## src/rtl/alu_issue_ctrl.sv

```systemverilog
// Command-side issue controller for an external combinational ALU: accepts register
// commands, reads a 4-entry register file, drives the ALU, writes back and returns the result.
module alu_issue_ctrl #(
  parameter int WIDTH = 8
) (
  input  logic             clk_i,
  input  logic             rst_i,
  input  logic             cmd_valid_i,
  output logic             cmd_ready_o,
  input  logic             cmd_ld_i,
  input  logic [2:0]       cmd_op_i,
  input  logic [1:0]       cmd_rd_i,
  input  logic [1:0]       cmd_rs1_i,
  input  logic [1:0]       cmd_rs2_i,
  input  logic             cmd_use_imm_i,
  input  logic [WIDTH-1:0] cmd_imm_i,
  output logic [WIDTH-1:0] alu_a_o,
  output logic [WIDTH-1:0] alu_b_o,
  output logic [2:0]       alu_op_o,
  input  logic [WIDTH-1:0] alu_res_i,
  output logic             rsp_valid_o,
  input  logic             rsp_ready_i,
  output logic [WIDTH-1:0] rsp_data_o,
  output logic [1:0]       rsp_rd_o,
  output logic [15:0]      cmd_cnt_o
);

  typedef enum logic [1:0] {
    IDLE = 2'd0,
    EXEC = 2'd1,
    RESP = 2'd2
  } state_t;

  state_t           state_q;
  logic             cmd_ready_q;
  logic [WIDTH-1:0] alu_a_q;
  logic [WIDTH-1:0] alu_b_q;
  logic [2:0]       alu_op_q;
  logic             rsp_valid_q;
  logic [WIDTH-1:0] rsp_data_q;
  logic [1:0]       rsp_rd_q;
  logic [15:0]      cmd_cnt_q;
  logic [WIDTH-1:0] regs_q [4];

  logic cmd_fire;
  assign cmd_fire = cmd_valid_i && cmd_ready_q;

  always_ff @(posedge clk_i) begin
    if (rst_i) begin
      state_q     <= IDLE;
      cmd_ready_q <= 1'b0;
      alu_a_q     <= '0;
      alu_b_q     <= '0;
      alu_op_q    <= '0;
      rsp_valid_q <= 1'b0;
      rsp_data_q  <= '0;
      rsp_rd_q    <= '0;
      cmd_cnt_q   <= '0;
      for (int i = 0; i < 4; i++) begin
        regs_q[i] <= '0;
      end
    end else begin
      case (state_q)
        IDLE: begin
          cmd_ready_q <= 1'b1;
          if (cmd_fire) begin
            // Operands are sampled here, so rd aliasing rs1/rs2 sees the pre-write value.
            cmd_ready_q <= 1'b0;
            rsp_rd_q    <= cmd_rd_i;
            if (cmd_ld_i) begin
              regs_q[cmd_rd_i] <= cmd_imm_i;
              rsp_data_q       <= cmd_imm_i;
              rsp_valid_q      <= 1'b1;
              state_q          <= RESP;
            end else begin
              alu_op_q <= cmd_op_i;
              alu_a_q  <= regs_q[cmd_rs1_i];
              alu_b_q  <= cmd_use_imm_i ? cmd_imm_i : regs_q[cmd_rs2_i];
              state_q  <= EXEC;
            end
          end
        end
        EXEC: begin
          regs_q[rsp_rd_q] <= alu_res_i;
          rsp_data_q       <= alu_res_i;
          rsp_valid_q      <= 1'b1;
          state_q          <= RESP;
        end
        RESP: begin
          if (rsp_ready_i) begin
            rsp_valid_q <= 1'b0;
            cmd_ready_q <= 1'b1;
            cmd_cnt_q   <= cmd_cnt_q + 16'd1;
            state_q     <= IDLE;
          end
        end
        default: begin
          state_q     <= IDLE;
          cmd_ready_q <= 1'b0;
          rsp_valid_q <= 1'b0;
        end
      endcase
    end
  end

  assign cmd_ready_o = cmd_ready_q;
  assign alu_a_o     = alu_a_q;
  assign alu_b_o     = alu_b_q;
  assign alu_op_o    = alu_op_q;
  assign rsp_valid_o = rsp_valid_q;
  assign rsp_data_o  = rsp_data_q;
  assign rsp_rd_o    = rsp_rd_q;
  assign cmd_cnt_o   = cmd_cnt_q;

endmodule

```

## config.mk

```make
export PLATFORM = ihp-sg13g2
export DESIGN_NAME = alu_issue_ctrl
export DESIGN_NICKNAME = d
export VERILOG_FILES = /design/src/rtl/alu_issue_ctrl.sv
export SDC_FILE = /design/constraint.sdc
export NUM_CORES = 1
export LEC_CHECK = 0
export ABC_AREA = 1
export BUFFER_PORTS_ARGS = -buffer_cell sg13g2_buf_2
export CAP_MARGIN = 25
export CORE_MARGIN = 30
export CORE_UTILIZATION = 57
export CTS_BUF_LIST = sg13g2_buf_8
export CTS_CLUSTER_SIZE = 6
export DETAILED_ROUTE_END_ITERATION = 10
export PLACE_DENSITY = 0.91
export SYNTH_ARGS = -nofsm -noshare
export SYNTH_HDL_FRONTEND = slang
export SYNTH_SLANG_ARGS = --single-unit
```

## constraint.sdc

```tcl
create_clock -name clk_i -period 1.9 [get_ports clk_i]
set_input_delay 0 -clock clk_i [delete_from_list [all_inputs] [get_ports clk_i]]
set_output_delay 0 -clock clk_i [all_outputs]
set_load 0.02 [all_outputs]
```

==> report_table.html, run 1 <==
<table>
<tr><th>Metric</th><th>Value</th></tr>
<tr><th colspan="2">STA</th></tr>
<tr><td>Setup_tns</td><td>0 ps</td></tr>
<tr><td>Final number of setup-violating endpoints</td><td>0</td></tr>
<tr><td>Worst clock skew on the final layout</td><td>3.609 ps</td></tr>
<tr><td>Min Clock Period, post-route</td><td>1706 ps</td></tr>
<tr><td>Max-slew violations</td><td>0</td></tr>
<tr><td>Number of max-fanout violations in the final report</td><td>1</td></tr>
<tr><td>Max Clk Rate</td><td>586.3 MHz</td></tr>
<tr><td>Hold violation total from the final report</td><td>0</td></tr>
<tr><td>Ratio of final minimum period to clock period</td><td>0.8977</td></tr>
<tr><td>Transition time of the tightest slew-check pin</td><td>362.1 ps</td></tr>
<tr><td>Slew HR</td><td>0.8556</td></tr>
<tr><td>Unrepaired setup endpoints after global routing</td><td>false</td></tr>
<tr><th colspan="2">Clocking</th></tr>
<tr><td>Latest clock arrival within the worst-skew pair</td><td>230 ps</td></tr>
<tr><td>Maximum clock insertion buffer count</td><td>2</td></tr>
<tr><td>CTS H-Tree Depth</td><td>4</td></tr>
<tr><td>Number of CTS-inserted buffers</td><td>17</td></tr>
<tr><td>Clock slew seen by the registers of the worst setup and hold paths</td><td>about 30 ps</td></tr>
<tr><td>Post_cts resized</td><td>0</td></tr>
<tr><td>Total clock sinks</td><td>81</td></tr>
<tr><td>Clock tree from TritonCTS</td><td>built</td></tr>
<tr><td>Clock Tree Root</td><td>buf_8</td></tr>
<tr><th colspan="2">Synthesis</th></tr>
<tr><td>Top cell type's share of synthesized area</td><td>0.5450</td></tr>
<tr><td>Leading cell types by total area after synthesis</td><td>dfrbpq_1 (55%), o21ai_1 (11%), a21oi_1 (9.0%)</td></tr>
<tr><td>Register bit total from synthesis</td><td>81</td></tr>
<tr><td>Post-Synthesis Cells</td><td>478</td></tr>
<tr><td>Per-instance average area after synthesis</td><td>~15 µm²</td></tr>
<tr><td>Netlist cell types</td><td>22</td></tr>
<tr><td>Part of the Yosys area used for sequential elements</td><td>0.5450</td></tr>
<tr><td>Synthesized cell area</td><td>approximately 7300 µm²</td></tr>
<tr><td>Library cell occupying the most area in the post-synthesis netlist</td><td>dfrbpq_1</td></tr>
<tr><td>Ys Warns</td><td>1</td></tr>
<tr><th colspan="2">Floorplanning</th></tr>
<tr><td>Number of placed I/O pins</td><td>approximately 80</td></tr>
<tr><td>Number of cell rows</td><td>29</td></tr>
<tr><td>Effective utilization at floorplan</td><td>0.5914</td></tr>
<tr><td>Die outline width</td><td>173.0 µm</td></tr>
<tr><td>Die span in y</td><td>roughly 170 µm</td></tr>
<tr><td>Floorplan Core Area</td><td>12310 µm²</td></tr>
<tr><td>Die Footprint</td><td>between 20000 and 30000 µm²</td></tr>
<tr><td># Taps</td><td>0</td></tr>
<tr><th colspan="2">Layout</th></tr>
<tr><td>Area taken by flip-flops and latches</td><td>3968 µm²</td></tr>
<tr><td>Share of final-layout standard cells stronger than drive strength 1</td><td>0.1520</td></tr>
<tr><td>Layout overhead on the synthesized area</td><td>26.79%</td></tr>
<tr><td>Number of diodes</td><td>0</td></tr>
<tr><td>Filler cell count</td><td>536</td></tr>
<tr><td>Area occupied by multi-input gates</td><td>2836 µm²</td></tr>
<tr><td># nets final</td><td>702</td></tr>
<tr><td>Final cell utilization of the core</td><td>0.7498</td></tr>
<tr><th colspan="2">Power and ir drop</th></tr>
<tr><td>Power Internal</td><td>3139 µW</td></tr>
<tr><td>Net Sw Frac</td><td>0.1761</td></tr>
<tr><td>Clk network pwr share</td><td>0.299</td></tr>
<tr><td>Worst IR Drop VDD</td><td>around 6.2 mV</td></tr>
<tr><td>PD cells</td><td>between 400 and 500 nW/µm²</td></tr>
<tr><td>Portion of total power attributed to combinational logic</td><td>0.072</td></tr>
<tr><td>P_leak</td><td>0.2481 µW</td></tr>
<tr><td>Net switching power</td><td>671.1 µW</td></tr>
<tr><td>Sequential share of power</td><td>0.628</td></tr>
<tr><th colspan="2">Global route</th></tr>
<tr><td>First-pass GRT wire length</td><td>26720 µm</td></tr>
<tr><td>Vias in the first global route</td><td>3946</td></tr>
<tr><td>Congestion Overflow GR</td><td>0</td></tr>
<tr><td>Initial antenna violation count</td><td>0</td></tr>
<tr><td>Total GRT Usage</td><td>0.07717</td></tr>
<tr><td>Largest net degree at the start of global routing</td><td>17</td></tr>
<tr><th colspan="2">Drt</th></tr>
<tr><td>Detailed-router iteration count before antenna repair</td><td>5</td></tr>
<tr><td>Count of routing violations after the opening detailed-route iteration</td><td>266</td></tr>
<tr><td>WL/cell</td><td>25.60 µm</td></tr>
<tr><td>Total Metal4 wirelength after detailed routing</td><td>around 760 µm</td></tr>
<tr><td>Metal2 Routed Length</td><td>8847 µm</td></tr>
<tr><td>Metal3 wire len</td><td>roughly 8000 µm</td></tr>
<tr><td>DR vias/cell</td><td>5.877</td></tr>
<tr><td>Via count</td><td>approximately 4.0k</td></tr>
<tr><td>Routed Wire Length</td><td>17510 µm</td></tr>
<tr><td>DRC viols</td><td>0</td></tr>
<tr><td>ANT nets after route</td><td>0</td></tr>
<tr><th colspan="2">Critical path</th></tr>
<tr><td>Category of the most critical setup path</td><td>reg2reg</td></tr>
<tr><td>Reg2reg setup slack</td><td>190 ps</td></tr>
<tr><td>Depth of the worst register-to-register path</td><td>11</td></tr>
<tr><td>Data required time at the worst endpoint</td><td>approximately 2000 ps</td></tr>
<tr><td>Largest driver fanout on the critical path</td><td>5</td></tr>
<tr><td>Critical path data arrival time</td><td>1810 ps</td></tr>
<tr><td>Worst r2r src</td><td>state_q[0]</td></tr>
<tr><td>Startpoint class of the critical path</td><td>register</td></tr>
<tr><td>Endpoint kind of the worst setup timing path</td><td>register</td></tr>
<tr><td>Crit Reg-Reg Endpoint</td><td>cmd_cnt_o[15]</td></tr>
<tr><th colspan="2">Place</th></tr>
<tr><td>GP Congestion</td><td>about 0.57</td></tr>
<tr><td>Detailed-placement wirelength estimate</td><td>13820 µm</td></tr>
<tr><td>Port buffer count</td><td>a little under 80</td></tr>
<tr><th colspan="2">Min path</th></tr>
<tr><td>Start point of the worst min-delay path</td><td>alu_res_i[1]</td></tr>
<tr><td>Worst Hold Path Cells</td><td>3</td></tr>
<tr><td>Worst hold path endpoint</td><td>rsp_data_o[1]</td></tr>
<tr><td>Worst min path class</td><td>in2reg</td></tr>
<tr><th colspan="2">Run status</th></tr>
<tr><td>Violations in the final reports</td><td>max-fanout violations</td></tr>
<tr><td>Result of the run</td><td>complete, but fails checks</td></tr>
<tr><th colspan="2">Job</th></tr>
<tr><td>Number of max-cap violations</td><td>0</td></tr>
</table>
==> placed cells by master (no fill, tap or decap) <==
cell type / synthesis / final
nor2_2: 3 / 3
nor2_1: 32 / 32
nand2_2: 1 / 1
o21ai_1: 88 / 88
inv_1: 49 / 64
a22oi_1: 18 / 18
dlygate4sd3_1: 0 / 9
nand3_1: 7 / 7
nand2b_1: 9 / 9
nand2_1: 58 / 58
nand4_1: 2 / 2
nor3_1: 16 / 16
nor3_2: 3 / 3
and2_1: 2 / 2
buf_1: 21 / 30
inv_8: 1 / 1
nor2b_2: 1 / 1
nor2b_1: 11 / 11
dfrbpq_1: 81 / 81
tiehi: 1 / 81
buf_2: 1 / 78
buf_8: 1 / 17
a21oi_1: 72 / 72
==> layer usage <==
| layer | share of wire | track usage |
|---|---|---|
| Metal3 | 0.45 | 0.1241 |
| Metal2 | 0.51 | 0.1910 |
| Metal5 | 0.00017 | 0 |
| Metal4 | 0.044 | 0.0007275 |
==> power groups by stage <==
stage	clock (µW)	sequential [µW]	combinational, µW
after detailed placement	0	2420	255
after CTS	1150	2390	268
final	1140	2390	276
after global routing	1210	2400	303
after floorplan	0	2430	133
after global placement	0	2410	244
==> critical path, cell delays in order, from the launching register on <==
cell and delay (ps):
dfrbpq_1 230, inv_8 40, nand3_1 160, nor2_2 130, nand4_1 210, nor3_2 180, nand4_1 130, buf_2 110
nor3_2 130, nand2_1 100, nand2b_1 60, nor2b_2 100
==> logic make-up (layout without fill, tap and decap cells) <==
kind of cell | after synthesis | count (layout) | share of synthesized area
compound gates | 178 | 178 | 0.2262
simple gates | 145 | 145 | 0.1632
buf+inv | 73 | 199 | 0.06455
other cells | 1 | 81 | 0.0009969
flops | 81 | 81 | 0.5450
==> worst max-delay path by stage <==
stage	endpoint	from	slack (ps)	cells after the start
after floorplan	regs_q[3][7]	cmd_ready_o	470	10
after global placement	cmd_cnt_o[15]	state_q[0]	330	10
after CTS	cmd_cnt_o[13]	state_q[0]	180	10
after detailed placement	cmd_cnt_o[13]	state_q[0]	170	10
after global routing	cmd_cnt_o[13]	state_q[0]	50	11
final	cmd_cnt_o[15]	state_q[0]	190	11
==> layout make-up <==
type	instances	area share
sequential	81	0.4298
multi-input combinational	323	0.3072
timing repair buffer	117	0.1162
tie	81	0.06368
clock buffer	17	0.04344
inverter	50	0.03086
clock inverter	15	0.008844
==> per-stage QoR <==
stage / hold WS (ps) / cells / cell area [µm²] / setup slack, ps / total power (µW)
6_report: 6.816 / 684 / 9232 / 194.3 / 3811
4_1_cts: 1.052 / 682 / 9206 / 178.2 / 3814
3_3_place_gp: 166.6 / 642 / 8593 / 334.9 / 2657
5_1_grt: 7.648 / 684 / 9232 / 50.75 / 3910
2_1_floorplan: 99.51 / 558 / 7862 / 466.8 / 2567
3_5_place_dp: 174.2 / 642 / 8593 / 174.3 / 2671
==> registers in the layout, indices dropped and copies added (netlist names) <==
signal / flops
cmd_cnt_o: 16
rsp_valid_o: 1
regs_q: 32
alu_a_o: 8
alu_op_o: 3
rsp_data_o: 8
cmd_ready_o: 1
state_q: 2
alu_b_o: 8
rsp_rd_o: 2
==> repair_timing <==
item / 4_1_cts / 5_1_grt
hold endpoints to repair: 8 / 1
hold buffers: 8 / 1
setup buffers: 0 / 1
endpoints found under the setup margin: 0 / 1
==> synth_stat cells, drive strengths merged <==
cell and n:
inv 50, a21oi 72, and2 2, nand2 59, nor2 35, tiehi 1, nor3 19, nor2b 12
nand4 2, o21ai 88, buf 23, nand3 7, a22oi 18, nand2b 9, dfrbpq 81
Power figures use the tool's default switching activity.
==> inputs of run 2 (changes only) <==
Settings changed: CAP_MARGIN 25 to default, CELL_PAD_IN_SITES_DETAIL_PLACEMENT from default to 0, CELL_PAD_IN_SITES_GLOBAL_PLACEMENT from default to 1, CORE_UTILIZATION 57 to 45, PLACE_DENSITY 0.91 to 0.92, RECOVER_POWER from default to 100.
==> report_table.html, run 2 (synthesized netlist as in run 1, its figures left out) <==
<table>
<tr><th>Metric</th><th>Value</th></tr>
<tr><th colspan="2">Layout</th></tr>
<tr><td>Area taken by flip-flops and latches</td><td>3968 µm²</td></tr>
<tr><td>Flip-flop count of the largest register after layout</td><td>32</td></tr>
<tr><td>Layout overhead on the synthesized area</td><td>27.64%</td></tr>
<tr><td>Most frequent cells in the layout</td><td>o21ai_1 (88), dfrbpq_1 (81), tiehi (81), buf_1 (81), a21oi_1 (72)</td></tr>
<tr><td>Area occupied by multi-input gates</td><td>between 2000 and 3000 µm²</td></tr>
<tr><td>Share of final-layout standard cells stronger than drive strength 1</td><td>0.07626</td></tr>
<tr><td>Number of diodes</td><td>0</td></tr>
<tr><td>Filler cell count</td><td>858</td></tr>
<tr><td>Most common cell after layout, fill and taps aside</td><td>o21ai_1</td></tr>
<tr><td>Final cell utilization of the core</td><td>0.5879</td></tr>
<tr><td>Final instance area</td><td>9293 µm²</td></tr>
<tr><td>Biggest register</td><td>regs_q</td></tr>
<tr><td># nets final</td><td>713</td></tr>
<tr><th colspan="2">Global route</th></tr>
<tr><td>Largest net degree at the start of global routing</td><td>17</td></tr>
<tr><td>Congestion Overflow GR</td><td>0</td></tr>
<tr><td>First-pass GRT wire length</td><td>24450 µm</td></tr>
<tr><td>Total GRT Usage</td><td>0.05987</td></tr>
<tr><td>Vias in the first global route</td><td>3785</td></tr>
<tr><td>Initial antenna violation count</td><td>0</td></tr>
<tr><th colspan="2">Clocking</th></tr>
<tr><td>CTS H-Tree Depth</td><td>4</td></tr>
<tr><td>Clock slew seen by the registers of the worst setup and hold paths</td><td>about 30 ps</td></tr>
<tr><td>Clock Tree Root</td><td>buf_8</td></tr>
<tr><td>Clock tree from TritonCTS</td><td>built</td></tr>
<tr><td>Total clock sinks</td><td>around 80</td></tr>
<tr><td>Latest clock arrival within the worst-skew pair</td><td>~220 ps</td></tr>
<tr><td>Maximum clock insertion buffer count</td><td>2</td></tr>
<tr><td>Number of buffers inserted by post-CTS setup repair</td><td>0</td></tr>
<tr><td>Number of CTS-inserted buffers</td><td>17</td></tr>
<tr><th colspan="2">Run status</th></tr>
<tr><td>Result of the run</td><td>complete, but fails checks</td></tr>
<tr><td>Violations in the final reports</td><td>max-fanout violations</td></tr>
<tr><th colspan="2">Drt</th></tr>
<tr><td>ANT nets after route</td><td>0</td></tr>
<tr><td>DR vias/cell</td><td>roughly 5.4</td></tr>
<tr><td>WL/cell</td><td>22.66 µm</td></tr>
<tr><td>Detailed-router iteration count before antenna repair</td><td>4</td></tr>
<tr><td>DRC viols</td><td>0</td></tr>
<tr><td>Routed Wire Length</td><td>15750 µm</td></tr>
<tr><td>Count of routing violations after the opening detailed-route iteration</td><td>between 100 and 150</td></tr>
<tr><td>Via count</td><td>3741</td></tr>
<tr><th colspan="2">Floorplanning</th></tr>
<tr><td>Die span in y</td><td>187.2 µm</td></tr>
<tr><td>Die outline width</td><td>187.2 µm</td></tr>
<tr><td># Taps</td><td>0</td></tr>
<tr><td>Floorplan Core Area</td><td>15810 µm²</td></tr>
<tr><td>Number of placed I/O pins</td><td>78</td></tr>
<tr><td>Die Footprint</td><td>35040 µm²</td></tr>
<tr><td>Number of cell rows</td><td>33</td></tr>
<tr><td>Effective utilization at floorplan</td><td>0.4606</td></tr>
<tr><th colspan="2">Critical path</th></tr>
<tr><td>Critical path data arrival time</td><td>1770 ps</td></tr>
<tr><td>Crit path capture</td><td>cmd_cnt_o[15]</td></tr>
<tr><td>Startpoint class of the critical path</td><td>register</td></tr>
<tr><td>Endpoint kind of the worst setup timing path</td><td>register</td></tr>
<tr><td>Data required time at the worst endpoint</td><td>around 2000 ps</td></tr>
<tr><td>Worst r2r src</td><td>state_q[0]</td></tr>
<tr><td>Timing startpoint of the critical path</td><td>state_q[0]</td></tr>
<tr><td>Depth of the worst register-to-register path</td><td>10</td></tr>
<tr><td>Reg2reg setup slack</td><td>240 ps</td></tr>
<tr><td>Category of the most critical setup path</td><td>reg2reg</td></tr>
<tr><td>Largest driver fanout on the critical path</td><td>5</td></tr>
<tr><td>Crit Reg-Reg Endpoint</td><td>cmd_cnt_o[15]</td></tr>
<tr><th colspan="2">Place</th></tr>
<tr><td>GP Congestion</td><td>0.5578</td></tr>
<tr><td>Port buffer count</td><td>77</td></tr>
<tr><td>Detailed-placement wirelength estimate</td><td>12630 µm</td></tr>
<tr><td>Cell area after placement</td><td>8615 µm²</td></tr>
<tr><th colspan="2">Min path</th></tr>
<tr><td>Worst min path class</td><td>in2reg</td></tr>
<tr><td>Start point of the worst min-delay path</td><td>cmd_imm_i[0]</td></tr>
<tr><th colspan="2">Power and ir drop</th></tr>
<tr><td>Worst IR Drop VDD</td><td>33.40 mV</td></tr>
<tr><td>P_leak</td><td>about 0.45 µW</td></tr>
<tr><td>PD cells</td><td>409.5 nW/µm²</td></tr>
<tr><th colspan="2">STA</th></tr>
<tr><td>Unrepaired setup endpoints after global routing</td><td>false</td></tr>
<tr><td>Max Clk Rate</td><td>601.8 MHz</td></tr>
<tr><td>Worst clock skew on the final layout</td><td>3.817 ps</td></tr>
<tr><td>Transition time of the tightest slew-check pin</td><td>313.1 ps</td></tr>
<tr><td>Setup_tns</td><td>0 ps</td></tr>
<tr><td>Ratio of final minimum period to clock period</td><td>0.8746</td></tr>
<tr><td>Slew HR</td><td>0.8751</td></tr>
<tr><td>Min Clock Period, post-route</td><td>1662 ps</td></tr>
<tr><td>Worst hold slack across all endpoints</td><td>20.70 ps</td></tr>
<tr><td>Number of max-fanout violations in the final report</td><td>1</td></tr>
<tr><td>Max-slew violations</td><td>0</td></tr>
<tr><td>Hold violation total from the final report</td><td>0</td></tr>
<tr><td>Final number of setup-violating endpoints</td><td>0</td></tr>
<tr><th colspan="2">Job</th></tr>
<tr><td>Number of max-cap violations</td><td>0</td></tr>
</table>
run 2: cell types whose count changed in the layout (fill, tap and decap cells not counted), sizes merged:
| cell | previous run | this run |
|---|---|---|
| dlygate4sd3 | 9 | 18 |
| buf | 125 | 127 |
run 2: worst min path at each step:
stage,endpoint,slack (ps),cells past startpoint
2_1_floorplan,alu_op_o[0],100,2
3_3_place_gp,alu_op_o[1],170,3
3_5_place_dp,alu_op_o[2],170,3
4_1_cts,alu_b_o[0],10,3
5_1_grt,alu_b_o[2],10,3
6_report,alu_b_o[0],20,3
run 2: repair_timing:
action / CTS / global route
gates resized for setup: 0 / 0
hold endpoints to repair: 21 / 0
endpoints found under the setup margin: 0 / 0
hold buffers: 18 / 0
run 2: per-stage QoR:
stage	instances	power, µW	worst slack (ps)
after global placement	645	2660	367.3
after detailed placement	645	2665	269.2
after global routing	695	3915	51.95
final	695	3806	238.2
after CTS	695	3830	259.8
after floorplan	558	2567	466.8
run 2: final cells by class:
type,instances,share of cell area
multi-input combinational,323,0.3040
clock buffer,17,0.04315
inverter,50,0.03065
clock inverter,15,0.008786
sequential,81,0.4270
tie,81,0.06326
timing repair buffer,128,0.1232
run 2: metal layers:
metal | wire, µm | part of all wire | GRT usage | up-vias
Metal1 | - | - | - | 2026
Metal2 | 8312 | 0.53 | 0.1442 | 1674
Metal3 | 7216 | 0.46 | 0.09988 | 41
Metal4 | 220 | 0.014 | 0 | 0
Metal5 | 0 | 0 | 0 | -
run 2: worst max-delay path: stages, from the launching register on:
cell	delay, ps
dfrbpq_1	230
inv_8	40
nand3_1	110
nor2_2	110
nand4_1	190
nor3_2	160
nand4_1	240
nor3_2	190
nand2_1	110
nand2b_1	50
nor2b_2	100
run 2: report_power, final:
group	total, µW	internal (µW)	switching, µW
clock network	1140	675	469
logic	269	94.0	175
registers	2390	2370	19.6
total	3810	3140	664
==> inputs of run 3 (changes only) <==
Settings changed: PLACE_DENSITY 0.92 to default, PLACE_DENSITY_LB_ADDON from default to 0.1.
==> report_table.html, run 3 (synthesized netlist as in run 1, its figures left out) <==
<table>
<tr><th>Metric</th><th>Value</th></tr>
<tr><th colspan="2">Place</th></tr>
<tr><td>Placed Cells</td><td>645</td></tr>
<tr><td>GP Congestion</td><td>0.5520</td></tr>
<tr><td>Cell area after placement</td><td>8631 µm²</td></tr>
<tr><td>Detailed-placement wirelength estimate</td><td>~14000 µm</td></tr>
<tr><td>Dpl ws</td><td>roughly 220 ps</td></tr>
<tr><td>Port buffer count</td><td>77</td></tr>
<tr><th colspan="2">Floorplanning</th></tr>
<tr><td>Die Footprint</td><td>35040 µm²</td></tr>
<tr><td>Floorplan Core Area</td><td>15810 µm²</td></tr>
<tr><td>Effective utilization at floorplan</td><td>0.4606</td></tr>
<tr><td>Number of cell rows</td><td>33</td></tr>
<tr><td>Die outline width</td><td>187.2 µm</td></tr>
<tr><td>Die span in y</td><td>187.2 µm</td></tr>
<tr><td># Taps</td><td>0</td></tr>
<tr><td>Number of placed I/O pins</td><td>between 70 and 80</td></tr>
<tr><th colspan="2">Drt</th></tr>
<tr><td>DR vias/cell</td><td>between 5 and 6</td></tr>
<tr><td>Metal2 Routed Length</td><td>8352 µm</td></tr>
<tr><td>Via count</td><td>3729</td></tr>
<tr><td>DRC viols</td><td>0</td></tr>
<tr><td>WL/cell</td><td>24.74 µm</td></tr>
<tr><td>Detailed-router iteration count before antenna repair</td><td>4</td></tr>
<tr><td>Routed Wire Length</td><td>16950 µm</td></tr>
<tr><td>Metal3 wire len</td><td>between 8000 and 9000 µm</td></tr>
<tr><td>ANT nets after route</td><td>0</td></tr>
<tr><td>DR top layer</td><td>Metal4</td></tr>
<tr><td>Count of routing violations after the opening detailed-route iteration</td><td>207</td></tr>
<tr><td>Total Metal4 wirelength after detailed routing</td><td>209 µm</td></tr>
<tr><th colspan="2">Critical path</th></tr>
<tr><td>Data required time at the worst endpoint</td><td>1990 ps</td></tr>
<tr><td>Depth of the worst register-to-register path</td><td>9</td></tr>
<tr><td>Cell with the largest stage delay on the worst path</td><td>nor3_1</td></tr>
<tr><td>Endpoint kind of the worst setup timing path</td><td>register</td></tr>
<tr><td>Critical path data arrival time</td><td>1800 ps</td></tr>
<tr><td>Reg2reg setup slack</td><td>190 ps</td></tr>
<tr><td>Biggest cell delay along the critical path</td><td>roughly 290 ps</td></tr>
<tr><td>Critical path, cell by cell</td><td>nand2_1 &gt; nor3_1 &gt; inv_1 &gt; nor3_1 &gt; a22oi_1 &gt; nand3_1 &gt; buf_1 &gt; nand2_1 &gt; o21ai_1</td></tr>
<tr><td>Crit Reg-Reg Endpoint</td><td>regs_q[3][6]</td></tr>
<tr><td>Largest driver fanout on the critical path</td><td>7</td></tr>
<tr><td>Worst r2r src</td><td>cmd_ready_o</td></tr>
<tr><td>Startpoint class of the critical path</td><td>register</td></tr>
<tr><td>Bufs and invs on worst path</td><td>2</td></tr>
<tr><td>Category of the most critical setup path</td><td>reg2reg</td></tr>
<tr><td>Critical path's top delay family</td><td>simple AND/OR/NAND/NOR gates</td></tr>
<tr><th colspan="2">Layout</th></tr>
<tr><td>Number of non-filler instances in the completed layout</td><td>685</td></tr>
<tr><td>Share of final-layout standard cells stronger than drive strength 1</td><td>0.07737</td></tr>
<tr><td>Number of diodes</td><td>0</td></tr>
<tr><td>Biggest register</td><td>regs_q</td></tr>
<tr><td>Area taken by flip-flops and latches</td><td>between 3000 and 4000 µm²</td></tr>
<tr><td>Layout overhead on the synthesized area</td><td>25.39%</td></tr>
<tr><td># nets final</td><td>703</td></tr>
<tr><td>Most common cell after layout, fill and taps aside</td><td>o21ai_1</td></tr>
<tr><td>Final instance area</td><td>9130 µm²</td></tr>
<tr><td>Flip-flop count of the largest register after layout</td><td>32</td></tr>
<tr><td>Filler cell count</td><td>between 900 and 1k</td></tr>
<tr><td>Area occupied by multi-input gates</td><td>2825 µm²</td></tr>
<tr><td>Most frequent cells in the layout</td><td>o21ai_1 (88), dfrbpq_1 (81), tiehi (81), buf_1 (81), a21oi_1 (72)</td></tr>
<tr><th colspan="2">STA</th></tr>
<tr><td>Worst Slack Setup Final</td><td>approximately 190 ps</td></tr>
<tr><td>Transition time of the tightest slew-check pin</td><td>roughly 470 ps</td></tr>
<tr><td>Unrepaired setup endpoints after global routing</td><td>false</td></tr>
<tr><td>Max Clk Rate</td><td>~600 MHz</td></tr>
<tr><td>Min Clock Period, post-route</td><td>1710 ps</td></tr>
<tr><td>Setup_tns</td><td>0 ps</td></tr>
<tr><td>Max-slew violations</td><td>0</td></tr>
<tr><td>Number of max-fanout violations in the final report</td><td>1</td></tr>
<tr><td>Hold violation total from the final report</td><td>0</td></tr>
<tr><td>Final number of setup-violating endpoints</td><td>0</td></tr>
<tr><td>Slew HR</td><td>0.8144</td></tr>
<tr><td>Ratio of final minimum period to clock period</td><td>0.9000</td></tr>
<tr><td>Worst clock skew on the final layout</td><td>just under 7 ps</td></tr>
<tr><th colspan="2">Clocking</th></tr>
<tr><td>Number of CTS-inserted buffers</td><td>17</td></tr>
<tr><td>CTS H-Tree Depth</td><td>4</td></tr>
<tr><td>Clock tree from TritonCTS</td><td>built</td></tr>
<tr><td>Latest clock arrival within the worst-skew pair</td><td>approximately 230 ps</td></tr>
<tr><td>Maximum clock insertion buffer count</td><td>2</td></tr>
<tr><td>Clock slew seen by the registers of the worst setup and hold paths</td><td>approximately 30 ps</td></tr>
<tr><td>Post_cts resized</td><td>0</td></tr>
<tr><td>Clock Tree Root</td><td>buf_8</td></tr>
<tr><td>Total clock sinks</td><td>81</td></tr>
<tr><th colspan="2">Power and ir drop</th></tr>
<tr><td>PD cells</td><td>between 400 and 500 nW/µm²</td></tr>
<tr><td>P_leak</td><td>0.4521 µW</td></tr>
<tr><td>Total Power</td><td>3804 µW</td></tr>
<tr><td>Worst IR Drop VDD</td><td>6.633 mV</td></tr>
<tr><th colspan="2">Min path</th></tr>
<tr><td>Worst Hold Path Cells</td><td>3</td></tr>
<tr><td>Worst min path class</td><td>in2reg</td></tr>
<tr><td>Start point of the worst min-delay path</td><td>alu_res_i[2]</td></tr>
<tr><td>Worst hold path endpoint</td><td>rsp_data_o[2]</td></tr>
<tr><th colspan="2">Global route</th></tr>
<tr><td>Congestion Overflow GR</td><td>0</td></tr>
<tr><td>Total GRT Usage</td><td>0.06495</td></tr>
<tr><td>Vias in the first global route</td><td>between 3k and 4k</td></tr>
<tr><td>Initial antenna violation count</td><td>0</td></tr>
<tr><td>Largest net degree at the start of global routing</td><td>17</td></tr>
<tr><td>First-pass GRT wire length</td><td>26160 µm</td></tr>
<tr><th colspan="2">Run status</th></tr>
<tr><td>Result of the run</td><td>complete, but fails checks</td></tr>
<tr><td>Violations in the final reports</td><td>max-fanout violations</td></tr>
<tr><th colspan="2">Job</th></tr>
<tr><td>Number of max-cap violations</td><td>0</td></tr>
</table>
==> run 3: cell types whose count changed in the layout (fill, tap and decap cells not counted) <==
cell / change
dlygate4sd3_1: -10
==> run 3: layout make-up <==
| type | count | area share |
|---|---|---|
| tie | 81 | 0.06439 |
| clock buffer | 17 | 0.04392 |
| sequential | 81 | 0.4346 |
| multi-input combinational | 323 | 0.3094 |
| timing repair buffer | 118 | 0.1075 |
| inverter | 50 | 0.03120 |
| clock inverter | 15 | 0.008943 |
==> run 3: metrics by stage <==
stage | hold slack [ps] | util
detailed placement | 171.9 | 0.5460
global route | 3.174 | 0.5776
global placement | 167.3 | 0.5460
CTS | 3.853 | 0.5848
finish | 11.79 | 0.5776
floorplan | 99.51 | -
==> run 3: repair_timing <==
| item | in CTS | in global routing |
|---|---|---|
| setup buffers | 0 | 0 |
| hold buffers | 8 | 0 |
| hold endpoints to repair | 8 | 0 |
==> run 3: layer usage <==
layer | track usage | up-vias
Metal1 | - | 2000
Metal2 | 0.1477 | 1672
Metal3 | 0.1152 | 57
Metal4 | 0 | 0
Metal5 | 0 | -
==> run 3: worst max-delay path by stage <==
stage | startpoint | end | slack [ps] | cells after the start
6_report | cmd_ready_o | regs_q[3][6] | 190 | 9
5_1_grt | cmd_ready_o | regs_q[3][6] | 20 | 9
4_1_cts | state_q[0] | cmd_cnt_o[13] | 210 | 10
3_5_place_dp | state_q[0] | cmd_cnt_o[13] | 220 | 10
3_3_place_gp | state_q[0] | cmd_cnt_o[15] | 310 | 10
2_1_floorplan | cmd_ready_o | regs_q[3][7] | 470 | 10
==> run 3: power by group <==
group / total, µW / switching [µW] / internal (µW)
Sequential: 2390 / 18.9 / 2370
Clock: 1150 / 477 / 675
Combinational: 261 / 178 / 83.5
==> run 3: worst min-delay path, cell delays in order <==
cell     delay, ps
buf_2           60
a21oi_1         80
a21oi_1         60
